`config.mk`:
```
export PLATFORM = asap7
export DESIGN_NAME = cpu_out_serializer
export DESIGN_NICKNAME = d
export VERILOG_FILES = /design/src/rtl/cpu_io_pkg.sv /design/src/rtl/sync_fifo.sv /design/src/rtl/cpu_out_serializer.sv
export SDC_FILE = /design/constraint.sdc
export NUM_CORES = 1
export LEC_CHECK = 0
export BUFFER_PORTS_ARGS = -buffer_cell BUFx2_ASAP7_75t_R
export CAP_MARGIN = 10
export CORE_MARGIN = 1
export CORE_UTILIZATION = 65
export CORNER = BC
export DETAILED_ROUTE_END_ITERATION = 7
export PLACE_DENSITY = 0.87
export SLEW_MARGIN = 20
export SYNTH_ARGS = -nofsm -noshare
export SYNTH_HDL_FRONTEND = slang
export SYNTH_SLANG_ARGS = --single-unit
```
`constraint.sdc`:
```
# times in ps, capacitances in fF
create_clock -name clk -period 604 [get_ports clk]
set_input_delay 90.6 -clock clk [delete_from_list [all_inputs] [get_ports clk]]
set_output_delay 90.6 -clock clk [all_outputs]
set_load 1 [all_outputs]
```
`src/rtl/cpu_io_pkg.sv`:
```
// cpu_io_pkg: shared header tag, serializer states and width helper for the CPU output path.
package cpu_io_pkg;
  localparam logic [3:0] HDR_TAG = 4'hA;
  typedef enum logic [1:0] {IDLE, HDR, DATA, TRL} ser_state_e;
  function automatic int clog2_min1(input int n);
    return (n <= 2) ? 1 : $clog2(n);
  endfunction
endpackage

```
`src/rtl/sync_fifo.sv`:
```
// sync_fifo: registered-read FIFO with occupancy count; head exposes the next entry for lookahead.
module sync_fifo import cpu_io_pkg::*; #(
  parameter int WIDTH = 8,
  parameter int DEPTH = 4
) (
  input  logic                         clk,
  input  logic                         rst,
  input  logic                         push,
  input  logic [WIDTH-1:0]             din,
  input  logic                         pop,
  output logic [WIDTH-1:0]             dout,
  output logic [WIDTH-1:0]             head,
  output logic [clog2_min1(DEPTH):0]   count
);
  localparam int AW = clog2_min1(DEPTH);
  localparam logic [AW:0] FULL = (AW+1)'(DEPTH);
  logic [WIDTH-1:0] mem [DEPTH];
  logic [AW-1:0] wp, rp;
  logic wr, rd;
  assign wr = push && count != FULL;
  assign rd = pop && count != '0;
  assign head = mem[rp];
  always_ff @(posedge clk)
    if (wr) mem[wp] <= din;
  always_ff @(posedge clk or posedge rst)
    if (rst) begin
      wp <= '0;
      rp <= '0;
      count <= '0;
      dout <= '0;
    end else begin
      if (wr) wp <= wp + 1'b1;
      if (rd) begin
        rp <= rp + 1'b1;
        dout <= mem[rp];
      end
      count <= count + (AW+1)'(wr) - (AW+1)'(rd);
    end
endmodule

```
`src/rtl/cpu_out_serializer.sv`:
```
// cpu_out_serializer: round-robin channel arbiter + shared FIFO + framed byte serializer (header, data LSB-first).
// Optional parity trailer byte enabled by defining SER_PARITY_EN.
module cpu_out_serializer import cpu_io_pkg::*; #(
  parameter int DATA_W     = 16,
  parameter int NUM_CH     = 2,
  parameter int FIFO_DEPTH = 4
) (
  input  logic                     clk,
  input  logic                     rst,
  input  logic [NUM_CH-1:0]        in_valid,
  input  logic [NUM_CH*DATA_W-1:0] in_data,
  output logic [NUM_CH-1:0]        in_ready,
  output logic [7:0]               out_data,
  output logic                     out_valid,
  input  logic                     out_ready,
  output logic                     out_sof
);
  localparam int NB = DATA_W / 8;
  localparam int BW = clog2_min1(NB);
  localparam int CW = clog2_min1(NUM_CH);
  localparam int AW = clog2_min1(FIFO_DEPTH);
  localparam logic [AW:0] FULL = (AW+1)'(FIFO_DEPTH);
  logic [AW:0] count;
  logic [DATA_W+3:0] din, dout, head;
  logic [DATA_W-1:0] word;
  logic [CW-1:0] rr, gnt;
  logic found, push, pop, fire, last, frame_end, start;
  ser_state_e state, state_n;
  logic [BW-1:0] cnt, cnt_n, nb;
  logic [7:0] data_n;
  logic valid_n, sof_n;
  logic unused_bits;
  always_comb begin
    found = 1'b0;
    gnt = '0;
    for (int k = 0; k < NUM_CH; k++)
      if (!found && in_valid[(int'(rr) + k) % NUM_CH]) begin
        found = 1'b1;
        gnt = CW'((int'(rr) + k) % NUM_CH);
      end
  end
  assign in_ready = (found && count < FULL && !rst) ? NUM_CH'(1) << gnt : '0;
  assign push = |in_ready;
  assign din = {4'(gnt), in_data[gnt*DATA_W +: DATA_W]};
  always_ff @(posedge clk or posedge rst)
    if (rst) rr <= '0;
    else if (push) rr <= (gnt == CW'(NUM_CH-1)) ? '0 : gnt + 1'b1;
  sync_fifo #(.WIDTH(DATA_W + 4), .DEPTH(FIFO_DEPTH)) u_fifo (
    .clk(clk), .rst(rst), .push(push), .din(din), .pop(pop),
    .dout(dout), .head(head), .count(count)
  );
  assign word = dout[DATA_W-1:0];
  assign unused_bits = ^{head[DATA_W-1:0], dout[DATA_W+3:DATA_W]};
  assign fire = out_valid && out_ready;
  assign last = cnt == BW'(NB-1);
  assign nb = cnt + 1'b1;
`ifdef SER_PARITY_EN
  logic [7:0] par, par_n;
  assign frame_end = state == TRL && fire;
`else
  assign frame_end = state == DATA && fire && last;
`endif
  // A finishing frame may immediately start the next one, giving back-to-back frames.
  assign start = (state == IDLE || frame_end) && count != '0;
  assign pop = start;
  always_comb begin
    state_n = state;
    cnt_n = cnt;
    data_n = out_data;
    valid_n = out_valid;
    sof_n = out_sof;
`ifdef SER_PARITY_EN
    par_n = par;
`endif
    if (start) begin
      state_n = HDR;
      data_n = {HDR_TAG, head[DATA_W +: 4]};
      valid_n = 1'b1;
      sof_n = 1'b1;
    end else if (frame_end) begin
      state_n = IDLE;
      valid_n = 1'b0;
    end else if (fire && state == HDR) begin
      state_n = DATA;
      cnt_n = '0;
      data_n = word[7:0];
      sof_n = 1'b0;
`ifdef SER_PARITY_EN
      par_n = word[7:0];
`endif
    end else if (fire && state == DATA) begin
`ifdef SER_PARITY_EN
      if (last) begin
        state_n = TRL;
        data_n = par;
      end else begin
        cnt_n = nb;
        data_n = 8'(word >> {nb, 3'b0});
        par_n = par ^ data_n;
      end
`else
      cnt_n = nb;
      data_n = 8'(word >> {nb, 3'b0});
`endif
    end
  end
  always_ff @(posedge clk or posedge rst)
    if (rst) begin
      state <= IDLE;
      cnt <= '0;
      out_data <= '0;
      out_valid <= 1'b0;
      out_sof <= 1'b0;
`ifdef SER_PARITY_EN
      par <= '0;
`endif
    end else begin
      state <= state_n;
      cnt <= cnt_n;
      out_data <= data_n;
      out_valid <= valid_n;
      out_sof <= sof_n;
`ifdef SER_PARITY_EN
      par <= par_n;
`endif
    end
endmodule

```
==> out/summary.txt, run 1 <==
Detailed placement HPWL: 786 um
Setup Skew: 3.96 ps
Req. time, crit path: 513 ps
Total power: 0.879 mW
Buffer and inverter count on the worst path: 4
Max-Cap Viols: 0
Reg area: 33.9 sq um
Reg-to-reg endpoint: u_fifo.mem[0][1]$_DFFE_PP_
# hold bufs at CTS: 0
Tcrit/Tclk final: 53.2%
Cell with the most instances after synthesis: NAND2x1
CTS clk-pin slew, worst paths: 21 ps
Seq/Total Area, Yosys: 45.2%
Xor and xnor fraction of the mapped netlist area: 0.856%
DR pass1 iterations: 3
Final Hold Violating Endpoints: 0
Layout Cell Area excl Fill: 79.5 sq um
Final nets: 640
Lkg Pwr: 48.3 nW
Hold slack: 38.8 ps
Slew margin rel.: 26.8%
Detailed Route WL: 1160 um
Clock buffer depth: 2
Via Count: 4,596
Core Util, Final: 70.6%
Worst slack, placed: 281 ps
Cell Count, Final, Fillers Out: 685
Crit-path max FO: 38
Routability cong.: 0.531
Startpoint class of the critical path: input pin
Area leader, netlist: DFFHQNx1
Synth Register Bits: 105
Wire length per cell: 1.70 um
Critical Setup Path Class: input pin to output port
GRT Residual Overflow: 0
IO Pins: 49
Cts repair resizes: 0
Leading cell types by total area after synthesis: DFFHQNx1, DFFASRHQNx1, NAND2x1, OA21x2, OA211x2
Cells on worst reg2reg path: 5
H-tree depth: 3
Number of fill cells: 578
VDD IR max: 3.97 mV
Ys flop type: DFFHQNx1
Simple-gate area share of the yosys netlist: 19.0%
Crit path max-delay family: buffers and inverters
Share of cells above drive strength 1: 36.4%
DRC: 0
Max stage delay on crit path: 51 ps
Synth cell count leaders: NAND2x1, OA21x2, DFFHQNx1, INVx1, AO21x1
Synth top area share: 26.5%
PD cells: 11,100 mW/mm^2
Inst Count DP: 669
Global-route wire length before repair: 1970 um
Post-synthesis async set-or-reset flop share: 35.2%
R2R Setup Slk: 339 ps
Antenna Violating Nets Remaining: 0
Worst-path cell chain: BUFx2, INVx1, BUFx3, OA211x2, AND2x2, BUFx2
Worst Tran Pin Value: 234 ps
Cells after Synth: 540
Setup Fix Bufs, Post-CTS: 0
Num CTS Buffers: 9
Die ar.: 162 sq um
Std-Cell Core Area: 113 sq um
CP Capture Type: output port
Slowest CP cell: OA211x2
Worst setup margin: 283 ps
Period minus WS final: 321 ps
Post-synthesis compound-gate area fraction: 25.0%
Setup violations, final: 0
Die width: 12.7 um
Layout area overhead: 6.03%
I/O Buffers: 48
Via/cell ratio: 6.71
Post-synthesis adder-cell area fraction: 0.447%
Die height: 12.7 um
Vias in the first global route: 4,385
DR iter-0 viols: 74
Cells on Worst Hold Path: 1
Hold Path Class: register to register
Diode count: 0
Later-pin clock latency in the skew report: 50 ps
Largest net degree at the start of global routing: 52
Placed cell areas: 78.0 sq um
Total track usage: 9.07%
Synthesis Warnings: 1
Clock sink count: 105
Post-Syn Area: 74.9 sq um
Crit-path most repeated cell: BUFx2
Row Count: 39
Slew Limit Fails: 0
CTS tree: done
Main combinational cell family by area after synthesis: compound AO/OA/AOI/OAI gates
Root Buffer: BUFx4
Hold Path End: u_fifo.dout[15]$_DFFE_PP0P_
Multi-input gate area: 33.9 sq um
RSZ-0062 raised after global routing: no
Starting Density: 66.6%
Post-Route Setup TNS: 0 ps
Yosys cell types: 34
FMAX: 3.11 GHz
CP arrival: 231 ps
HP Start: u_fifo.dout[15]$_DFFE_PP0P_
Reg2reg start: u_fifo.count[2]$_DFF_PP0_
Outcome: finished clean
Synth Area per Inst: 0.139 sq um
-- how the worst max path moves through the flow --
stage          from          end  depth (start not counted)
2_1_floorplan   rst  in_ready[1]                          3
3_3_place_gp    rst  in_ready[1]                          6
3_5_place_dp    rst  in_ready[1]                          6
4_1_cts         rst  in_ready[1]                          6
5_1_grt         rst  in_ready[1]                          6
6_report        rst  in_ready[1]                          6
-- metal layers --
layer,vias to the layer above,wire (um),global-route usage [%]
M1,1861,-,-
M2,2518,474,20.7
M3,179,567,18.5
M4,38,83,2.51
M5,0,36,2.77
M6,0,0,0
M7,-,0,0
-- kinds of logic (layout without fill, tap and decap cells) --
kind of cell / after synthesis / after routing
other: 1 / 37
flip-flops: 105 / 105
buffers and inverters: 93 / 124
AO/OA/AOI/OAI: 178 / 178
adder cells (fa/ha/maj): 2 / 2
AND/OR/NAND/NOR: 157 / 157
XOR/XNOR: 4 / 4
-- power by group --
part,switching (mW),internal [mW]
logic,0.110,0.167
clock network,0.0842,0.0487
registers,0.0663,0.403
-- layout make-up --
| class | instances | area share, % |
|---|---|---|
| multi-input cells | 341 | 42.7 |
| flip-flops and latches | 105 | 42.6 |
| repair buffers | 50 | 4.62 |
| inverters | 58 | 3.28 |
| well taps | 78 | 2.86 |
| tie cells | 37 | 2.04 |
| clock buffers | 12 | 1.54 |
| clock inverters | 4 | 0.330 |
-- registers in the layout (all words and copies together), names as in the netlist --
signal	count
u_fifo.count	3
out_data	8
cnt	1
u_fifo.mem	68
u_fifo.wp	2
u_fifo.dout	16
rr	1
u_fifo.rp	2
state	2
out_sof	1
out_valid	1
-- cell usage in the layout (no fill, tap or decap), types with 2 or more instances in the layout --
cell type / count
BUFx3: 2
AND3x1: 4
OA21x2: 69
XNOR2x2: 4
OR3x1: 6
AO21x1: 43
NOR2x1: 5
NAND2x1: 97
DFFASRHQNx1: 37
TIEHIx1: 37
INVx4: 2
BUFx2: 49
BUFx4: 9
DFFHQNx1: 68
AOI21x1: 20
OR4x1: 2
BUFx4f: 2
OR3x2: 2
AO32x1: 5
AOI22x1: 2
INVx2: 3
INVx1: 56
AND2x2: 37
OA211x2: 35
(Power assumes the default switching activity.)
==> inputs of run 2 (changes only) <==
--- a/config.mk
+++ b/config.mk
@@ -8,10 +8,10 @@
 export BUFFER_PORTS_ARGS = -buffer_cell BUFx2_ASAP7_75t_R
 export CAP_MARGIN = 10
 export CORE_MARGIN = 1
-export CORE_UTILIZATION = 65
+export CORE_UTILIZATION = 60
 export CORNER = BC
 export DETAILED_ROUTE_END_ITERATION = 7
-export PLACE_DENSITY = 0.87
+export PLACE_DENSITY = 0.82
 export SLEW_MARGIN = 20
 export SYNTH_ARGS = -nofsm -noshare
 export SYNTH_HDL_FRONTEND = slang
==> constraint.sdc (replaced) <==
# times in ps, capacitances in fF
create_clock -name clk -period 330 [get_ports clk]
set_input_delay 49.5 -clock clk [delete_from_list [all_inputs] [get_ports clk]]
set_output_delay 49.5 -clock clk [all_outputs]
set_load 1 [all_outputs]
==> run 2 against run 1 <==
Against the previous run: critical path depth increased by 2; sequential share of layout area is 0.55 points lower; register-to-register slack got worse by 250 ps; final area grew 1.3%; sequential cell count unchanged; critical path type is now register to register; largest cell class unchanged.
==> out/summary.txt, run 2 (synthesis results as in run 1) <==
Layout area overhead: 7.41%
Req. time, crit path: 366 ps
Detailed Route WL: 1230 um
Starting Density: 60.9%
Outcome: finished clean
Slowest CP cell: DFFASRHQNx1
Diode count: 0
Cts repair resizes: 0
Num CTS Buffers: 9
Startpoint class of the critical path: register
GRT M3 Usage: 17.8%
Via Count: 4,699
Detailed placement HPWL: 849 um
H-tree depth: 3
Worst Tran Pin Value: 176 ps
Clock buffer depth: 2
Total track usage: 8.89%
VDD IR max: 8.50 mV
Later-pin clock latency in the skew report: 50 ps
Max-Cap Viols: 0
DRC: 0
M2 Track Usage GR: 20.2%
IO Pins: 49
Largest reg by FF count: u_fifo.mem
Crit-path max FO: 18
Setup violations, final: 0
GRT Residual Overflow: 0
Max stage delay on crit path: 71 ps
Tcrit/Tclk final: 74.3%
Lkg Pwr: 49.6 nW
Worst-path cell chain: INVx2, AO31x2, NAND3x2, OA21x2, NOR2x1, FAx1, MAJx2, INVx1
Final nets: 648
Crit path max-delay family: flip-flops
Wire length per cell: 1.76 um
Busiest grt layer: M2
Post-Route Setup TNS: 0 ps
PD cells: 20,300 mW/mm^2
Largest net degree at the start of global routing: 51
CP Capture Type: register
HP Start: out_ready
Share of cells above drive strength 1: 37.4%
FMAX: 4.08 GHz
Global-route wire length before repair: 2030 um
Row Count: 41
Crit. Startpoint: cnt$_DFFE_PP0P_
Slew margin rel.: 45.1%
Critical Setup Path Class: register to register
CP arrival: 281 ps
CTS tree: done
Commonest non-fill, non-tap cell in the layout: NAND2x1
Vias in the first global route: 4,426
Die height: 13.2 um
Std-Cell Core Area: 123 sq um
Via/cell ratio: 6.74
Buffer and inverter count on the worst path: 2
DR iter-0 viols: 101
Setup Skew: 2.96 ps
Slew Limit Fails: 0
Number of fill cells: 679
I/O Buffers: 48
Max reg flops: 68
Period minus WS final: 245 ps
Die width: 13.2 um
Setup Fix Bufs, Post-CTS: 0
Die ar.: 174 sq um
Global routing usage on M4: 1.79%
Hold Path Class: input pin to register
# hold bufs at CTS: 0
Reg2reg start: cnt$_DFFE_PP0P_
Root Buffer: BUFx4
Cell Count, Final, Fillers Out: 697
DR pass1 iterations: 3
Commonest non-fill, non-tap cells in the layout: NAND2x1, OA21x2, DFFHQNx1
Inst Count DP: 681
Antenna Violating Nets Remaining: 0
Clock sink count: 105
Top flop regs: u_fifo.mem: 68 flops, u_fifo.dout: 16 flops, out_data: 8 flops
RSZ-0062 raised after global routing: no
Routability cong.: 0.515
Final Hold Violating Endpoints: 0
CTS clk-pin slew, worst paths: 21 ps
[run 2: cell types whose count changed in the layout (fill, tap and decap cells not counted), sizes merged]
cell	change
BUF	+9
INV	-1
[run 2: layout make-up]
cell class | count | area (sq um) | area share, %
Tap cell | 82 | 2.39 | 2.97
Sequential cell | 105 | 33.9 | 42.1
Tie cell | 37 | 1.62 | 2.01
Timing Repair Buffer | 58 | 4.43 | 5.51
Inverter | 58 | 2.61 | 3.24
Clock buffer | 13 | 1.46 | 1.81
Multi-Input combinational cell | 341 | 33.9 | 42.2
Clock inverter | 3 | 0.190 | 0.235
[run 2: stage by stage]
stage	setup slack (ps)	hold slack, ps	area [sq um]	utilization [%]	power [mW]
after global placement	82.3	38.4	78.8	64.0	1.38
after CTS	83.2	21.3	80.5	65.4	1.64
after detailed placement	79.0	38.5	78.8	64.0	1.39
after global routing	75.3	21.1	80.5	65.4	1.68
final	84.8	23.7	80.5	65.4	1.63
after floorplan	71.2	37.2	76.5	-	1.36
[run 2: worst reg2reg max path: stages, from the launching register on]
cell and delay [ps]:
DFFASRHQNx1 71, INVx2 16, AO31x2 26, NAND3x2 29, OA21x2 34, NOR2x1 11, FAx1 16, MAJx2 23
INVx1 6
[run 2: path summary, 6_finish.rpt]
kind,endpoint,slack (ps),cells past startpoint
worst max-delay path,u_fifo.count[2]$_DFF_PP0_,85,8
min in group asynchronous,rr$_DFFE_PP0P_,29,3
worst max register to register,u_fifo.count[2]$_DFF_PP0_,85,8
worst min-delay path,state[1]$_DFFE_PP0P_,24,3
max in group asynchronous,u_fifo.dout[3]$_DFFE_PP0P_,280,3
worst min register to register,out_data[5]$_DFFE_PP0P_,38,1
[run 2: layer usage]
metal | wire length, um | up-vias | part of all wire [%]
M5 | 46 | 0 | 3.7
M6 | 0 | 0 | 0
M4 | 105 | 39 | 8.5
M3 | 602 | 234 | 49
M1 | - | 1877 | -
M2 | 473 | 2549 | 38
M7 | 0 | - | 0
[run 2: power breakdown]
part / switching, mW / total, mW / internal, mW
Combinational: 0.206 / 0.511 / 0.305
Clock: 0.153 / 0.261 / 0.108
Sequential: 0.122 / 0.860 / 0.738
